<file path="src/rtl/fft_ram_streamer_pkg.sv">
// Shared FFT constants, stream-state encoding and the address bit-reverse helper.
package fft_consts;

    localparam int N          = 8;
    localparam int LOG2N      = $clog2(N);
    localparam int DW_COMPLEX = 32;

    typedef enum logic [1:0] {
        ST_IDLE,
        ST_LOAD,
        ST_HOLD,
        ST_UNLOAD
    } fft_stream_state_t;

    function automatic logic [LOG2N-1:0] bitrev(input logic [LOG2N-1:0] a);
        logic [LOG2N-1:0] r;
        for (int i = 0; i < LOG2N; i++) r[i] = a[LOG2N-1-i];
        return r;
    endfunction

endpackage

</file>
<file path="src/rtl/stream_skid_fifo.sv">
// Two-entry FIFO absorbing RAM read latency ahead of the output stream.
module stream_skid_fifo #(
    parameter int W = 32
) (
    input  logic         clk,
    input  logic         rst_n,
    input  logic         push_i,
    input  logic [W-1:0] din_i,
    input  logic         pop_i,
    output logic [W-1:0] dout_o,
    output logic         valid_o,
    output logic [1:0]   count_o
);

    logic [W-1:0] mem_q [2];
    logic         wptr_q, rptr_q;
    logic [1:0]   count_q;
    logic         push_ok, pop_ok;

    assign pop_ok  = pop_i && (count_q != 2'd0);
    assign push_ok = push_i && ((count_q != 2'd2) || pop_ok);

    always_ff @(posedge clk or negedge rst_n) begin
        if (!rst_n) begin
            mem_q[0] <= '0;
            mem_q[1] <= '0;
            wptr_q   <= 1'b0;
            rptr_q   <= 1'b0;
            count_q  <= 2'd0;
        end else begin
            if (push_ok) begin
                mem_q[wptr_q] <= din_i;
                wptr_q        <= ~wptr_q;
            end
            if (pop_ok) rptr_q <= ~rptr_q;
            count_q <= count_q + {1'b0, push_ok} - {1'b0, pop_ok};
        end
    end

    assign valid_o = (count_q != 2'd0);
    assign dout_o  = valid_o ? mem_q[rptr_q] : '0;
    assign count_o = count_q;

endmodule

</file>
<file path="src/rtl/fft_ram_streamer.sv">
// Streams one N-sample frame into a dual-port RAM (optionally bit-reversed) and
// back out in natural order through a 2-entry FIFO with backpressure.
module fft_ram_streamer
    import fft_consts::*;
#(
    parameter bit BITREV_LOAD = 1'b1
) (
    input  logic                  clk,
    input  logic                  rst_n,
    input  logic                  load_start,
    input  logic                  unload_start,
    input  logic                  s_valid,
    output logic                  s_ready,
    input  logic [DW_COMPLEX-1:0] s_data,
    output logic                  m_valid,
    input  logic                  m_ready,
    output logic [DW_COMPLEX-1:0] m_data,
    output logic                  m_last,
    output logic                  ena,
    output logic                  wea,
    output logic [LOG2N-1:0]      addra,
    output logic [DW_COMPLEX-1:0] dina,
    output logic                  enb,
    output logic                  web,
    output logic [LOG2N-1:0]      addrb,
    input  logic [DW_COMPLEX-1:0] doutb,
    output logic                  load_done,
    output logic                  unload_done,
    output logic                  busy
);

    localparam logic [LOG2N-1:0] LAST_IDX = LOG2N'(N - 1);

    fft_stream_state_t state_q, state_d;
    logic [LOG2N-1:0]  wcnt_q, wcnt_d;
    logic [LOG2N-1:0]  rcnt_q, rcnt_d;
    logic [LOG2N-1:0]  ocnt_q, ocnt_d;
    logic              issued_all_q, issued_all_d;
    logic              inflight_q;
    logic              load_done_q, load_done_d;
    logic              unload_done_q, unload_done_d;

    logic [1:0]        fifo_count;
    logic              pop;
    logic [2:0]        occ;
    logic              room;

    assign pop  = m_valid && m_ready;
    assign occ  = {1'b0, fifo_count} + {2'b0, inflight_q} - {2'b0, pop};
    assign room = (occ < 3'd2);

    always_comb begin
        state_d       = state_q;
        wcnt_d        = wcnt_q;
        rcnt_d        = rcnt_q;
        ocnt_d        = ocnt_q;
        issued_all_d  = issued_all_q;
        load_done_d   = 1'b0;
        unload_done_d = 1'b0;
        s_ready       = 1'b0;
        ena           = 1'b0;
        wea           = 1'b0;
        addra         = '0;
        dina          = '0;
        enb           = 1'b0;
        addrb         = '0;
        m_last        = 1'b0;

        case (state_q)
            ST_IDLE: begin
                if (load_start) begin
                    state_d = ST_LOAD;
                    wcnt_d  = '0;
                end
            end
            ST_LOAD: begin
                s_ready = 1'b1;
                if (s_valid) begin
                    ena    = 1'b1;
                    wea    = 1'b1;
                    dina   = s_data;
                    addra  = BITREV_LOAD ? bitrev(wcnt_q) : wcnt_q;
                    wcnt_d = wcnt_q + 1'b1;
                    if (wcnt_q == LAST_IDX) begin
                        state_d     = ST_HOLD;
                        load_done_d = 1'b1;
                    end
                end
            end
            ST_HOLD: begin
                // Read 0 goes out in the start cycle itself, so rcnt enters UNLOAD
                // already pointing at sample 1; this buys the 2-cycle first-beat latency.
                if (unload_start) begin
                    state_d      = ST_UNLOAD;
                    enb          = 1'b1;
                    addrb        = '0;
                    rcnt_d       = LOG2N'(1);
                    ocnt_d       = '0;
                    issued_all_d = 1'b0;
                end
            end
            ST_UNLOAD: begin
                m_last = m_valid && (ocnt_q == LAST_IDX);
                if (!issued_all_q && room) begin
                    enb    = 1'b1;
                    addrb  = rcnt_q;
                    rcnt_d = rcnt_q + 1'b1;
                    if (rcnt_q == LAST_IDX) issued_all_d = 1'b1;
                end
                if (pop) begin
                    ocnt_d = ocnt_q + 1'b1;
                    if (m_last) begin
                        state_d       = ST_IDLE;
                        unload_done_d = 1'b1;
                    end
                end
            end
            default: state_d = ST_IDLE;
        endcase
    end

    always_ff @(posedge clk or negedge rst_n) begin
        if (!rst_n) begin
            state_q       <= ST_IDLE;
            wcnt_q        <= '0;
            rcnt_q        <= '0;
            ocnt_q        <= '0;
            issued_all_q  <= 1'b0;
            inflight_q    <= 1'b0;
            load_done_q   <= 1'b0;
            unload_done_q <= 1'b0;
        end else begin
            state_q       <= state_d;
            wcnt_q        <= wcnt_d;
            rcnt_q        <= rcnt_d;
            ocnt_q        <= ocnt_d;
            issued_all_q  <= issued_all_d;
            inflight_q    <= enb;
            load_done_q   <= load_done_d;
            unload_done_q <= unload_done_d;
        end
    end

    stream_skid_fifo #(
        .W(DW_COMPLEX)
    ) u_fifo (
        .clk    (clk),
        .rst_n  (rst_n),
        .push_i (inflight_q),
        .din_i  (doutb),
        .pop_i  (pop),
        .dout_o (m_data),
        .valid_o(m_valid),
        .count_o(fifo_count)
    );

    assign web         = 1'b0;
    assign load_done   = load_done_q;
    assign unload_done = unload_done_q;
    assign busy        = (state_q != ST_IDLE);

endmodule

</file>
<file path="config.mk">
export PLATFORM = ihp-sg13g2
export DESIGN_NAME = fft_ram_streamer
export DESIGN_NICKNAME = d
export VERILOG_FILES = /design/src/rtl/fft_ram_streamer_pkg.sv /design/src/rtl/stream_skid_fifo.sv /design/src/rtl/fft_ram_streamer.sv
export SDC_FILE = /design/constraint.sdc
export NUM_CORES = 1
export LEC_CHECK = 0
export ABC_AREA = 1
export BUFFER_PORTS_ARGS = -buffer_cell sg13g2_buf_2
export CORE_UTILIZATION = 52
export DETAILED_ROUTE_END_ITERATION = 12
export PLACE_DENSITY_LB_ADDON = 0.1
export SETUP_SLACK_MARGIN = 0.02
export SLEW_MARGIN = 20
export SYNTH_ARGS = -nofsm -noshare
export SYNTH_HDL_FRONTEND = slang
export SYNTH_HIERARCHICAL = 1
export SYNTH_SLANG_ARGS = --single-unit
</file>
<file path="constraint.sdc">
create_clock -name clk -period 1.6 [get_ports clk]
set_input_delay 0.08 -clock clk [delete_from_list [all_inputs] [get_ports clk]]
set_output_delay 0.08 -clock clk [all_outputs]
set_load 0.03 [all_outputs]
</file>
== After elaboration in Yosys (flattened, before gate mapping) ==
Cells that the tools add are included.

* Reductions and logical operators: 18
* Eq/ne operators: 15
* Muxes and demuxes: 46
* Order comparisons: 4
* $add $sub $neg: 7
* Bitwise logic cells: 4

{| class="wikitable"
|+ Operators by type and width
! kind !! count
|-
| 32-bit two-way mux || 7
|-
| 64-bit bitwise mux || 1
|-
| 32-bit demux with 1-bit select || 1
|-
| 3-bit two-way mux || 10
|-
| 2-bit inequality test (second input constant) || 9
|-
| 3-bit one-hot mux with 2 select lines || 3
|-
| 1-bit two-way mux || 15
|-
| 2-bit two-way mux || 6
|-
| 3-bit by 1-bit adder with 3-bit output (second input constant) || 3
|-
| 3-bit equality test (second input constant) || 3
|-
| 3-bit AND reduction || 3
|-
| 2-bit one-hot mux with 4 select lines || 1
|-
| 2-bit nonzero test || 4
|-
| 1-bit logical AND || 6
|-
| 6-bit AND reduction || 1
|-
| 2-bit equality test (second input constant) || 2
|-
| 2-bit greater-or-equal comparator (second input constant) || 2
|-
| 1-bit inverter with 2-bit output || 2
|-
| 1-bit one-hot mux with 2 select lines || 2
|-
| 4-bit AND reduction || 1
|-
| 2-bit by 1-bit adder with 3-bit output || 1
|-
| 3-bit by 2-bit < comparator with 1-bit output (second input constant) || 1
|-
| 3-bit by 1-bit subtractor with 3-bit output || 1
|-
| 2-bit by 1-bit adder with 2-bit output || 1
|-
| other kinds (7) || 8
|}

* Output and inout bits: 80
* Register bits: 83
* Input bits: 70

== Depth between registers and ports, before layout ==
Gate-level depths: netlist (run 1).

* Depth in word-level cells: 7
* Mapped depth: 13

== By module ==
The synthesis (run 1) kept the hierarchy.

{| class="wikitable"
|+ Modules (own cells, without submodules)
! module !! instances !! area each (um^2) !! cells each
|-
| stream_skid_fifo || 1 || 5947.6 || 377
|-
| fft_ram_streamer || 1 || 1818.0 || 147
|}

== Worst setup path after synthesis (run 1) ==
OpenSTA, ideal clock, no wires.

* Path type: reg-to-reg
* Start point: register u_fifo.count_q[0] (netlist: u_fifo/count_o[0])
* End point: register u_fifo/mem_q[32] in the netlist's numbering
* Arrival: 1.236 ns
* Stages on the path, launching flop included: 13
* Required time: 1.474 ns
* Setup time: 0.126 ns
* Path slack: 0.238 ns
* Path through: dfrbpq_1 -> nor2_1 -> inv_1 -> buf_2 -> nand2_2 -> inv_2 -> inv_2 -> nand3_1 -> nand2_2 -> or2_1 -> buf_8 -> buf_8 -> o21ai_1

* Word-level cells in the longest chain between the ends: 5
* Elaborated cells between the ends (all ways): 6

{| class="wikitable"
|+ Ends and longest elaborated chain
! what !! line !! RTL
|-
| start, declared || stream_skid_fifo.sv:17 || <nowiki>logic [1:0] count_q;</nowiki>
|-
| start signal, assigned || stream_skid_fifo.sv:36 || <nowiki>count_q <= count_q + {1'b0, push_ok} - {1'b0, pop_ok};</nowiki>
|-
| 2-bit nonzero test || stream_skid_fifo.sv:40 || <nowiki>assign valid_o = (count_q != 2'd0);</nowiki>
|-
| named net m_valid || fft_ram_streamer.sv:15 || <nowiki>output logic m_valid,</nowiki>
|-
| 1-bit logical AND || fft_ram_streamer.sv:48 || <nowiki>assign pop = m_valid && m_ready;</nowiki>
|-
| named net pop || fft_ram_streamer.sv:44 || <nowiki>logic pop;</nowiki>
|-
| 1-bit logical AND || stream_skid_fifo.sv:20 || <nowiki>assign pop_ok = pop_i && (count_q != 2'd0);</nowiki>
|-
| 1-bit logical OR || stream_skid_fifo.sv:21 || <nowiki>assign push_ok = push_i && ((count_q != 2'd2) || pop_ok);</nowiki>
|-
| 1-bit logical AND || stream_skid_fifo.sv:21 ||
|-
| end signal, assigned by index || stream_skid_fifo.sv:32 || <nowiki>mem_q[wptr_q] <= din_i;</nowiki>
|-
| end, declared || stream_skid_fifo.sv:15 || <nowiki>logic [W-1:0] mem_q [2];</nowiki>
|}

The timed path passes the listed nets, and every way through them passes these cells.
A chain may end at the register's enable or synchronous reset.

== Worst setup path after layout (run 1) ==
* Start point: register u_fifo.count_q[0] (netlist: u_fifo/count_o[0])
* End point: register state_q[0]

* Word-level cells in the longest chain between the ends: 4
* Elaborated cells between the ends (all ways): 6

{| class="wikitable"
|+ Ends and longest elaborated chain
! what !! line !! RTL
|-
| 2-bit nonzero test (*) || stream_skid_fifo.sv:40 ||
|-
| 1-bit logical AND, on equally long branches || fft_ram_streamer.sv:103, fft_ram_streamer.sv:48 ||
|-
| 2-bit inequality test (no source line) || n/a ||
|-
| 6-bit AND reduction (no source line) (*) || n/a ||
|-
| end signal, assigned || fft_ram_streamer.sv:133 || <nowiki>state_q <= state_d;</nowiki>
|-
| end, declared || fft_ram_streamer.sv:34 || <nowiki>fft_stream_state_t state_q, state_d;</nowiki>
|}

Mark *: on every way between the ends. The rest lies on a longest branch, timed or not.

==> impl_table.tex, run 1 <==
\begin{tabular}{lr}
\hline
Metric & Value \\
\hline
\multicolumn{2}{l}{\textbf{Placement}} \\
\quad Number of placed cells counting well taps & 699 \\
\quad Final weighted congestion in routability-driven placement & roughly 0.64 \\
\quad Number of port buffers & 148 \\
\quad DP Worst Slack & 0.184 ns \\
\quad Half-perimeter wire length after detailed placement & 13000 um \\
\multicolumn{2}{l}{\textbf{Clock network}} \\
\quad Clock slew at reported path FFs & 0.03 ns \\
\quad Maximum buffer depth of the clock tree & 2 \\
\quad Clock Latency Late Sink & 0.33 ns \\
\quad CTS sink cnt & 83 \\
\quad Master cell of the clock root buffer & buf\_4 \\
\quad TritonCTS clock tree & built \\
\quad \# Post-CTS Setup Buffers & 0 \\
\quad Clock buffers created by TritonCTS & 17 \\
\quad H-tree levels & 4 \\
\multicolumn{2}{l}{\textbf{Timing}} \\
\quad Minimum clock period & 1.45 ns \\
\quad Summed negative setup slack over all endpoints & 0 ns \\
\quad Final worst-path cycle share & 0.909 \\
\quad Skew final & 0.00221 ns \\
\quad Max-Slew Margin vs Limit & 0.912 \\
\quad Final Setup Violations & 0 \\
\quad Least-Margin Pin Slew & 0.221 ns \\
\quad Number of max-fanout violations in the final report & 1 \\
\quad Number of max-slew violations in the final report & 0 \\
\quad Post-route setup slack & between 0.1 and 0.15 ns \\
\quad Highest achievable clock rate & 688 MHz \\
\quad Final hold violation count & 0 \\
\quad Setup repair after global routing missed its margin & yes \\
\multicolumn{2}{l}{\textbf{Global routing}} \\
\quad First-pass GRT wire length & about 26000 um \\
\quad Vias in the first global route & 4227 \\
\quad Residual overflow from global routing & 0 \\
\quad Largest net degree at the start of global routing & 17 \\
\quad All-layer global routing usage & 0.0912 \\
\quad Number of antenna violations at the first check in global routing & 0 \\
\multicolumn{2}{l}{\textbf{Drt}} \\
\quad Wire length on Metal3 & 7640 um \\
\quad Number of violations reported at the end of detailed-routing iteration 0 & roughly 190 \\
\quad Average vias per placed instance & 5.25 \\
\quad Total DRC errors in the routed layout & 0 \\
\quad Average wire length per cell after detail routing & around 22 um \\
\quad Wire length the detailed router placed on Metal2 & $\sim$8500 um \\
\quad DR vias & 4019 \\
\quad Metal4 WL post-DR & 349 um \\
\quad Post-route antenna net violation count & 0 \\
\quad Final wirelength & 16500 um \\
\quad Iteration count of the initial detailed-routing pass & 4 \\
\multicolumn{2}{l}{\textbf{Pwr}} \\
\quad Worst VDD drop & 18500 uV \\
\quad Clock share of power & 0.140 \\
\quad Internal Power & around 6200 uW \\
\quad P per Cell Area & between 900 and 1000 mW/mm\^{}2 \\
\quad Pleak & 0.323 uW \\
\quad Net switching share of the total power & 0.341 \\
\quad Post-route total power & 9370 uW \\
\quad Reg power frac & 0.471 \\
\quad Net switching power & between 3000 and 4000 uW \\
\quad Combinational share of power & 0.389 \\
\multicolumn{2}{l}{\textbf{Setup path}} \\
\quad Critical-path top delay cell & dlygate4sd3\_1 \\
\quad Worst Setup Start Kind & flop \\
\quad Setup crit end kind & flop \\
\quad Required time at the worst-slack endpoint & between 1.5 and 2 ns \\
\quad Most repeated library cell on the critical path & nor2\_1 \\
\quad Destination of the worst register-to-register timing path & state\_q[0] \\
\quad Cell-by-cell listing of the critical path & nor2\_1, inv\_1, buf\_2, nand2\_1, nand2b\_2, nor2\_1, nor2\_1, nor2\_2, a21oi\_1, dlygate4sd3\_1 \\
\quad Category of the critical setup timing path & flop to flop \\
\quad Worst setup path startpoint & u\_fifo/count\_o[0] \\
\quad Maximum single-stage delay on the critical path & between 0.3 and 0.4 ns \\
\quad Highest net fanout along the worst path & 7 \\
\quad Register-to-register setup slack & 0.15 ns \\
\quad Cells on worst reg2reg path & 10 \\
\quad Start of the worst register-to-register path & u\_fifo/count\_o[0] \\
\quad Arrival @ worst endpoint & 1.67 ns \\
\multicolumn{2}{l}{\textbf{Cells and area}} \\
\quad Ant. Diodes & 0 \\
\quad Final cell count without fillers & between 700 and 800 \\
\quad Count of filler cells inserted in the layout & 710 \\
\quad Share of layout cells above drive strength 1 & 0.256 \\
\quad Multi-input combinational cell area & 0.00273 mm\^{}2 \\
\quad Nets & 824 \\
\quad Layout Area Growth over Synthesis & 31.4\% \\
\quad Register cell area after layout & 0.00407 mm\^{}2 \\
\multicolumn{2}{l}{\textbf{Flow run}} \\
\quad Count of max-cap constraint violations & 0 \\
\multicolumn{2}{l}{\textbf{Status}} \\
\quad Violated checks & fanout limit \\
\quad Result of the run & finished, violations left \\
\multicolumn{2}{l}{\textbf{Die}} \\
\quad Io pins & 150 \\
\quad Core ar. & 0.0143 mm\^{}2 \\
\quad Vertical extent of the die & 157 um \\
\quad Initial standard-cell utilization of the core & 0.544 \\
\quad Floorplan row count & 31 \\
\quad Tapcells & 0 \\
\quad Width of the die & 157 um \\
\quad Die Area & 0.0247 mm\^{}2 \\
\multicolumn{2}{l}{\textbf{Synth}} \\
\quad Cell area after synthesis & approximately 0.0078 mm\^{}2 \\
\quad Post-synthesis sequential area ratio & 0.524 \\
\quad Mean cell area of the mapped netlist & 14.8 um\^{}2 \\
\quad Net count of the mapped netlist & between 500 and 600 \\
\quad Post-synth cell types & 26 \\
\quad Main area contributors after synthesis & dfrbpq\_1 52\%, o21ai\_1 12\%, nand2\_1 8.2\% \\
\quad Prevailing post-synth register cell & dfrbpq\_1 \\
\quad Synthesized netlist cell count & about 520 \\
\quad Yosys top cell area share & 0.524 \\
\quad Cell taking the most area after synthesis & dfrbpq\_1 \\
\quad Most frequently used cell type in the post-synthesis netlist & o21ai\_1 \\
\quad Post-synthesis sequential element count & between 80 and 90 \\
\quad Yosys Warn Count & 4 \\
\quad Synth top cells by count & 101 x o21ai\_1, 88 x inv\_1, 88 x nand2\_1 \\
\multicolumn{2}{l}{\textbf{Min path}} \\
\quad Class of the most critical hold timing path & input port to flop \\
\quad Start point of the worst min-delay path & s\_valid \\
\quad Number of instances on the worst hold path & 4 \\
\quad Hold endpoint & wcnt\_q[2] \\
\hline
\end{tabular}
[through the flow]
stage	cell area, um^2	hold WS (ns)	util
after floorplan	7770	0.177	-
after global placement	9110	0.274	0.637
after detailed placement	9110	0.278	0.637
after CTS	10200	0.0227	0.712
after global routing	10200	0.0398	0.714
final	10200	0.0531	0.714
[sequential cells by signal, summed over array words and instances, names as in the netlist]
name	count
u_fifo/mem_q	64
u_fifo/rptr_q	1
load_done	1
ocnt_q	3
state_q	2
unload_done	1
u_fifo/wptr_q	1
u_fifo/count_o	2
issued_all_q	1
rcnt_q	3
inflight_q	1
wcnt_q	3
[worst max-delay path by stage]
| stage | slack (ns) | to |
|---|---|---|
| 2_1_floorplan | 0.24 | u_fifo/mem_q[32] |
| 3_3_place_gp | 0.26 | m_data[6] |
| 3_5_place_dp | 0.18 | u_fifo/mem_q[34] |
| 4_1_cts | 0.06 | m_data[1] |
| 5_1_grt | 0.01 | m_data[11] |
| 6_report | 0.15 | state_q[0] |
[cell type report]
class | instances | share of cell area
clock inverter | 13 | 0.00694
multi-input combinational | 316 | 0.267
sequential | 83 | 0.399
clock buffer | 17 | 0.0384
timing repair buffer | 241 | 0.236
tie | 1 | 0.000711
inverter | 94 | 0.0516
[critical path: cells and delay by family, from the launching register on]
kind	cells	cell delay [ns]
compound gates	1	0.08
buf+inv	3	0.58
flops	1	0.22
simple gates	6	0.46
[logic make-up after synthesis]
logic type,share of synthesized area
DFF,0.524
and+or+nand+nor,0.172
other,0.000935
xor gates and xnor gates,0.00561
AOI/OAI and AO/OA,0.172
buffers and inverters,0.125
[layout by cell type (no fill, tap or decap), drive strengths merged]
cell	n
a21o	1
a21oi	42
a22oi	2
buf	222
dfrbpq	83
dlygate4sd3	36
inv	107
nand2	94
nand2b	2
nand3	9
nand4	1
nor2	22
nor2b	34
nor3	4
o21ai	101
or2	1
tielo	1
xnor2	3
[metal layers]
metal	track usage	share of wire
Metal3	0.151	0.46
Metal5	0	0.00036
Metal2	0.220	0.51
Metal4	0.00147	0.021
[power by group through the flow]
stage / logic [uW] / registers, uW / clock network [uW]
after detailed placement: 3520 / 4430 / 0
final: 3650 / 4410 / 1310
after floorplan: 2520 / 4340 / 0
after global routing: 4050 / 4480 / 1440
after global placement: 3440 / 4420 / 0
after CTS: 3630 / 4410 / 1350
[what timing repair did]
action | CTS | global route
hold buffers | 36 | 0
setup endpoints to repair | 16 | 23
hold endpoints to repair | 67 | 0
gates resized for setup | 6 | 7
pin swaps | 0 | 0
(Power assumes the default switching activity.)
==> run 2, diff against run 1 <==
Settings changed: PLACE_DENSITY from default to 0.94, PLACE_DENSITY_LB_ADDON 0.1 to default.
==> run 2 against run 1 <==
Compared with the run above:
- the run still ends with fanout limit unresolved
- clock skew rose by 0.0013 ns
- largest power group unchanged
- combinational power rose by 4%
- clock power barely moved
- critical path depth fell by 1
- via count rose by 7.7%
- fmax fell by 1.7%
- count of clock-buffer cells in the layout did not move
==> impl_table.tex, run 2 (synthesis results as in run 1) <==
\begin{tabular}{lr}
\hline
Metric & Value \\
\hline
\multicolumn{2}{l}{\textbf{Setup path}} \\
\quad Critical-path top delay cell & dfrbpq\_2 \\
\quad Cell-by-cell listing of the critical path & nor2\_1, inv\_2, buf\_8, buf\_4, buf\_4, buf\_4, o21ai\_1, a21oi\_1, buf\_2 \\
\quad Category of the critical setup timing path & flop to primary output \\
\quad Most repeated library cell on the critical path & buf\_4 \\
\quad Worst Setup Start Kind & flop \\
\quad Setup crit end kind & primary output \\
\quad Maximum single-stage delay on the critical path & roughly 0.21 ns \\
\quad Required time at the worst-slack endpoint & 1.52 ns \\
\quad Arrival @ worst endpoint & 1.40 ns \\
\quad Highest net fanout along the worst path & 8 \\
\multicolumn{2}{l}{\textbf{Cells and area}} \\
\quad Final cell area excluding filler cells & roughly 0.010 mm\^{}2 \\
\quad Most frequent cells in the layout & 157 x buf\_2, 101 x o21ai\_1, 100 x inv\_1 \\
\quad Leading cell type in the layout, fill and taps excluded & buf\_2 \\
\quad Share of layout cells above drive strength 1 & 0.257 \\
\quad Ant. Diodes & 0 \\
\quad Nets & 830 \\
\quad Register containing the most flip-flops in the final layout & u\_fifo/mem\_q \\
\quad Max reg flops & between 60 and 70 \\
\quad Layout Area Growth over Synthesis & 31.9\% \\
\quad Count of filler cells inserted in the layout & around 640 \\
\multicolumn{2}{l}{\textbf{Timing}} \\
\quad Number of max-slew violations in the final report & 0 \\
\quad Minimum clock period & 1.48 ns \\
\quad Number of max-fanout violations in the final report & 1 \\
\quad Skew final & $\sim$0.0035 ns \\
\quad Max-Slew Margin vs Limit & 0.910 \\
\quad Final hold violation count & 0 \\
\quad Highest achievable clock rate & slightly below 700 MHz \\
\quad Final Setup Violations & 0 \\
\quad Summed negative setup slack over all endpoints & 0 ns \\
\quad Setup repair after global routing missed its margin & no \\
\quad Final worst-path cycle share & 0.924 \\
\quad Least-Margin Pin Slew & 0.227 ns \\
\multicolumn{2}{l}{\textbf{Pwr}} \\
\quad Pleak & between 0.3 and 0.4 uW \\
\quad P per Cell Area & just over 900 mW/mm\^{}2 \\
\quad Worst VDD drop & 54900 uV \\
\quad Post-route total power & $\sim$9600 uW \\
\multicolumn{2}{l}{\textbf{Clock network}} \\
\quad Maximum buffer depth of the clock tree & 2 \\
\quad Clock Latency Late Sink & approximately 0.33 ns \\
\quad Clock buffers created by TritonCTS & 17 \\
\quad Master cell of the clock root buffer & buf\_4 \\
\quad H-tree levels & 4 \\
\quad Clock slew at reported path FFs & 0.03 ns \\
\quad CTS sink cnt & 83 \\
\quad TritonCTS clock tree & built \\
\multicolumn{2}{l}{\textbf{Die}} \\
\quad Core ar. & between 0.01 and 0.015 mm\^{}2 \\
\quad Width of the die & 157 um \\
\quad Io pins & 150 \\
\quad Floorplan row count & 31 \\
\quad Initial standard-cell utilization of the core & 0.544 \\
\quad Die Area & 0.0247 mm\^{}2 \\
\quad Vertical extent of the die & $\sim$160 um \\
\quad Tapcells & 0 \\
\multicolumn{2}{l}{\textbf{Drt}} \\
\quad Wire length the detailed router placed on Metal2 & 9120 um \\
\quad Metal4 WL post-DR & about 880 um \\
\quad Number of violations reported at the end of detailed-routing iteration 0 & 324 \\
\quad Average wire length per cell after detail routing & 23.5 um \\
\quad Average vias per placed instance & 5.61 \\
\quad DR vias & 4327 \\
\quad Iteration count of the initial detailed-routing pass & 4 \\
\quad Post-route antenna net violation count & 0 \\
\quad Total DRC errors in the routed layout & 0 \\
\quad Wire length on Metal3 & 8120 um \\
\quad Final wirelength & 18200 um \\
\multicolumn{2}{l}{\textbf{Global routing}} \\
\quad Largest net degree at the start of global routing & 17 \\
\quad All-layer global routing usage & 0.0985 \\
\quad Residual overflow from global routing & 0 \\
\quad Vias in the first global route & between 4000 and 5000 \\
\quad Number of antenna violations at the first check in global routing & 0 \\
\quad First-pass GRT wire length & 27800 um \\
\multicolumn{2}{l}{\textbf{Placement}} \\
\quad Area of placed instances & 0.00912 mm\^{}2 \\
\quad Half-perimeter wire length after detailed placement & 13800 um \\
\quad Number of port buffers & between 100 and 150 \\
\quad Final weighted congestion in routability-driven placement & 0.632 \\
\multicolumn{2}{l}{\textbf{Status}} \\
\quad Violated checks & fanout limit \\
\quad Result of the run & finished, violations left \\
\multicolumn{2}{l}{\textbf{Flow run}} \\
\quad Count of max-cap constraint violations & 0 \\
\multicolumn{2}{l}{\textbf{Min path}} \\
\quad Class of the most critical hold timing path & input port to flop \\
\hline
\end{tabular}
## run 2: cell count changes in the layout (fill, tap and decap cells not counted), sizes merged
cell,change
buf,+6
## run 2: repair_timing
action / CTS / global route
resized for setup: 8 / 8
setup endpoints to repair: 13 / 39
hold endpoints to repair: 68 / 0
hold buffers: 36 / 0
setup buffers: 0 / 3
## run 2: metal layers
| layer | share of wire | vias to the layer above | track usage |
|---|---|---|---|
| Metal5 | 0.0024 | - | 0 |
| Metal3 | 0.45 | 149 | 0.154 |
| Metal1 | - | 2194 | - |
| Metal4 | 0.048 | 3 | 0.00496 |
| Metal2 | 0.50 | 1981 | 0.245 |
## run 2: worst paths after layout
path,startpoint,end,slack (ns),depth (start not counted)
worst max-delay path,u_fifo/count_o[0],m_data[14],0.12,9
worst min-delay path,s_valid,wcnt_q[1],0.10,4
worst max register to register,u_fifo/count_o[0],u_fifo/mem_q[61],0.17,12
worst min register to register,u_fifo/mem_q[22],u_fifo/mem_q[22],0.29,2
max in group asynchronous,rst_n,u_fifo/mem_q[30],0.72,4
min in group asynchronous,rst_n,u_fifo/mem_q[56],0.37,2
## run 2: stage by stage
stage / hold slack, ns / std cells / setup WS (ns) / utilization
finish: 0.104 / 771 / 0.121 / 0.717
global route: 0.116 / 771 / 0.00398 / 0.717
CTS: 0.0864 / 768 / 0.0321 / 0.714
detailed placement: 0.275 / 702 / 0.0636 / 0.639
global placement: 0.273 / 702 / 0.190 / 0.639
floorplan: 0.177 / 524 / 0.238 / -
## run 2: cell type report
type                       count  area (um^2)  area share
multi-input combinational    316         2720       0.265
timing repair buffer         247         2460       0.240
inverter                      94          528      0.0515
clock buffer                  17          392      0.0383
clock inverter                13         70.8     0.00691
sequential                    83         4070       0.397
tie                            1         7.26    0.000708
## run 2: worst max-delay path: cells and delay by family, from the launching register on
family,cells,cell delay (ns)
AOI/OAI and AO/OA,2,0.16
buffers and inverters,6,0.61
DFF,1,0.21
and+or+nand+nor,1,0.08
## run 2: report_power, final
part	internal, uW	switching, uW
Combinational	1340	2460
Clock	777	534
Sequential	4080	357
Total	6200	3360
==> run 3, diff against run 2 <==
Settings changed: PLACE_DENSITY 0.94 to 0.84, SKIP_LAST_GASP from default to 1.
==> run 3 against run 2 <==
Compared with the run above:
- sequential power is essentially flat
- first-iteration DRC count decreased by 57%
- non-clock buffer count grew 1
- setup slack better by 0.038 ns
- the run still ends with fanout limit unresolved
- routed wire length fell by 2.2%
- critical endpoint is now m_data[19]
- largest power group unchanged
- sequential cell count stayed put
- clock skew about the same
==> impl_table.tex, run 3 (synthesis results as in run 1) <==
\begin{tabular}{lr}
\hline
Metric & Value \\
\hline
\multicolumn{2}{l}{\textbf{Status}} \\
\quad Result of the run & finished, violations left \\
\quad Violated checks & fanout limit \\
\multicolumn{2}{l}{\textbf{Setup path}} \\
\quad Setup crit end kind & primary output \\
\quad Highest net fanout along the worst path & 8 \\
\quad Worst Setup Start Kind & flop \\
\quad Required time at the worst-slack endpoint & 1.52 ns \\
\quad Category of the critical setup timing path & flop to primary output \\
\quad Arrival @ worst endpoint & 1.36 ns \\
\multicolumn{2}{l}{\textbf{Placement}} \\
\quad Number of port buffers & around 150 \\
\quad Half-perimeter wire length after detailed placement & 13600 um \\
\quad Final weighted congestion in routability-driven placement & 0.680 \\
\multicolumn{2}{l}{\textbf{Pwr}} \\
\quad Pleak & 0.321 uW \\
\quad P per Cell Area & 923 mW/mm\^{}2 \\
\quad Worst VDD drop & 12200 uV \\
\multicolumn{2}{l}{\textbf{Timing}} \\
\quad Highest achievable clock rate & 694 MHz \\
\quad Skew final & 0.00399 ns \\
\quad Final hold slack & 0.107 ns \\
\quad Max-Slew Margin vs Limit & 0.904 \\
\quad Setup repair after global routing missed its margin & no \\
\quad Final hold violation count & 0 \\
\quad Least-Margin Pin Slew & 0.240 ns \\
\quad Summed negative setup slack over all endpoints & 0 ns \\
\quad Number of max-slew violations in the final report & 0 \\
\quad Minimum clock period & 1.44 ns \\
\quad Number of max-fanout violations in the final report & 1 \\
\quad Final worst-path cycle share & 0.901 \\
\quad Final Setup Violations & 0 \\
\multicolumn{2}{l}{\textbf{Clock network}} \\
\quad CTS sink cnt & between 80 and 90 \\
\quad Clock slew at reported path FFs & 0.03 ns \\
\quad Maximum buffer depth of the clock tree & 2 \\
\quad TritonCTS clock tree & built \\
\quad Master cell of the clock root buffer & buf\_4 \\
\quad Clock buffers created by TritonCTS & 17 \\
\quad H-tree levels & 4 \\
\quad Clock Latency Late Sink & between 0.3 and 0.4 ns \\
\multicolumn{2}{l}{\textbf{Die}} \\
\quad Floorplan row count & 31 \\
\quad Vertical extent of the die & 157 um \\
\quad Die Area & 0.0247 mm\^{}2 \\
\quad Io pins & 150 \\
\quad Initial standard-cell utilization of the core & 0.544 \\
\quad Core ar. & 0.0143 mm\^{}2 \\
\quad Tapcells & 0 \\
\quad Width of the die & 157 um \\
\multicolumn{2}{l}{\textbf{Cells and area}} \\
\quad Nets & 831 \\
\quad Multi-input combinational cell area & 0.00272 mm\^{}2 \\
\quad Layout Area Growth over Synthesis & 31.7\% \\
\quad Leading cell type in the layout, fill and taps excluded & buf\_2 \\
\quad Register cell area after layout & about 0.0041 mm\^{}2 \\
\quad Count of filler cells inserted in the layout & 714 \\
\quad Ant. Diodes & 0 \\
\quad Max reg flops & 64 \\
\quad Register containing the most flip-flops in the final layout & u\_fifo/mem\_q \\
\quad Share of layout cells above drive strength 1 & 0.253 \\
\quad Most frequent cells in the layout & 158 x buf\_2, 101 x o21ai\_1, 100 x inv\_1 \\
\multicolumn{2}{l}{\textbf{Drt}} \\
\quad Average vias per placed instance & 5.38 \\
\quad Average wire length per cell after detail routing & 23.0 um \\
\quad Iteration count of the initial detailed-routing pass & 4 \\
\quad Post-route antenna net violation count & 0 \\
\quad Total DRC errors in the routed layout & 0 \\
\quad Final wirelength & roughly 18000 um \\
\quad DR vias & 4157 \\
\quad Number of violations reported at the end of detailed-routing iteration 0 & between 100 and 150 \\
\multicolumn{2}{l}{\textbf{Min path}} \\
\quad Class of the most critical hold timing path & input port to flop \\
\multicolumn{2}{l}{\textbf{Flow run}} \\
\quad Count of max-cap constraint violations & 0 \\
\multicolumn{2}{l}{\textbf{Global routing}} \\
\quad All-layer global routing usage & 0.0964 \\
\quad First-pass GRT wire length & between 20000 and 30000 um \\
\quad Number of antenna violations at the first check in global routing & 0 \\
\quad Residual overflow from global routing & 0 \\
\quad Largest net degree at the start of global routing & 17 \\
\quad Vias in the first global route & between 4000 and 5000 \\
\hline
\end{tabular}
## run 3: repair_timing
action | CTS | global route
pin swaps | 0 | 1
resized for setup | 5 | 10
hold buffers | 37 | 0
endpoints found under the hold margin | 71 | 0
setup endpoints to repair | 14 | 92
setup buffers | 0 | 2
cloned | 0 | 0
## run 3: metal layers
metal / wire length (um) / vias to the layer above / GRT usage
Metal3: 8470 / 95 / 0.164
Metal4: 508 / 0 / 0.000184
Metal2: 8780 / 1872 / 0.228
Metal1: - / 2190 / -
Metal5: 0 / - / 0
## run 3: final cells by class
class / instances / area share
flip-flops and latches: 83 / 0.398
clock buffers: 17 / 0.0383
repair buffers: 248 / 0.238
clock inverters: 13 / 0.00692
tie cells: 1 / 0.000710
multi-input cells: 316 / 0.266
inverters: 94 / 0.0516
## run 3: stage by stage
| stage | utilization | setup WS, ns | total power, uW | cell area, um^2 | cells |
|---|---|---|---|---|---|
| 2_1_floorplan | - | 0.238 | 6860 | 7770 | 524 |
| 3_3_place_gp | 0.637 | 0.183 | 7820 | 9110 | 703 |
| 3_5_place_dp | 0.637 | 0.00268 | 7970 | 9110 | 703 |
| 4_1_cts | 0.713 | 0.0498 | 9410 | 10200 | 770 |
| 5_1_grt | 0.716 | 0.0110 | 9970 | 10200 | 772 |
| 6_report | 0.716 | 0.159 | 9440 | 10200 | 772 |
## run 3: power by group
group | switching [uW] | internal (uW)
sequential | 343 | 4080
combinational | 2400 | 1300
clock | 545 | 778
total | 3280 | 6150
## run 3: worst max-delay path, cell delays in order, from the launching register on
cell and delay [ns]:
dfrbpq_1 0.17, inv_1 0.11, buf_1 0.19, buf_1 0.19
o21ai_1 0.10, a21oi_1 0.11, buf_2 0.16
## run 3: path summary, 6_finish.rpt
check	startpoint	end	slack [ns]	depth (start not counted)
max	u_fifo/rptr_q	m_data[19]	0.16	6
min	unload_start	inflight_q	0.11	3
max reg2reg	u_fifo/count_o[0]	u_fifo/mem_q[44]	0.19	12
min reg2reg	u_fifo/mem_q[22]	u_fifo/mem_q[22]	0.29	2
max in group asynchronous	rst_n	u_fifo/mem_q[61]	0.66	4
min in group asynchronous	rst_n	ocnt_q[2]	0.36	2
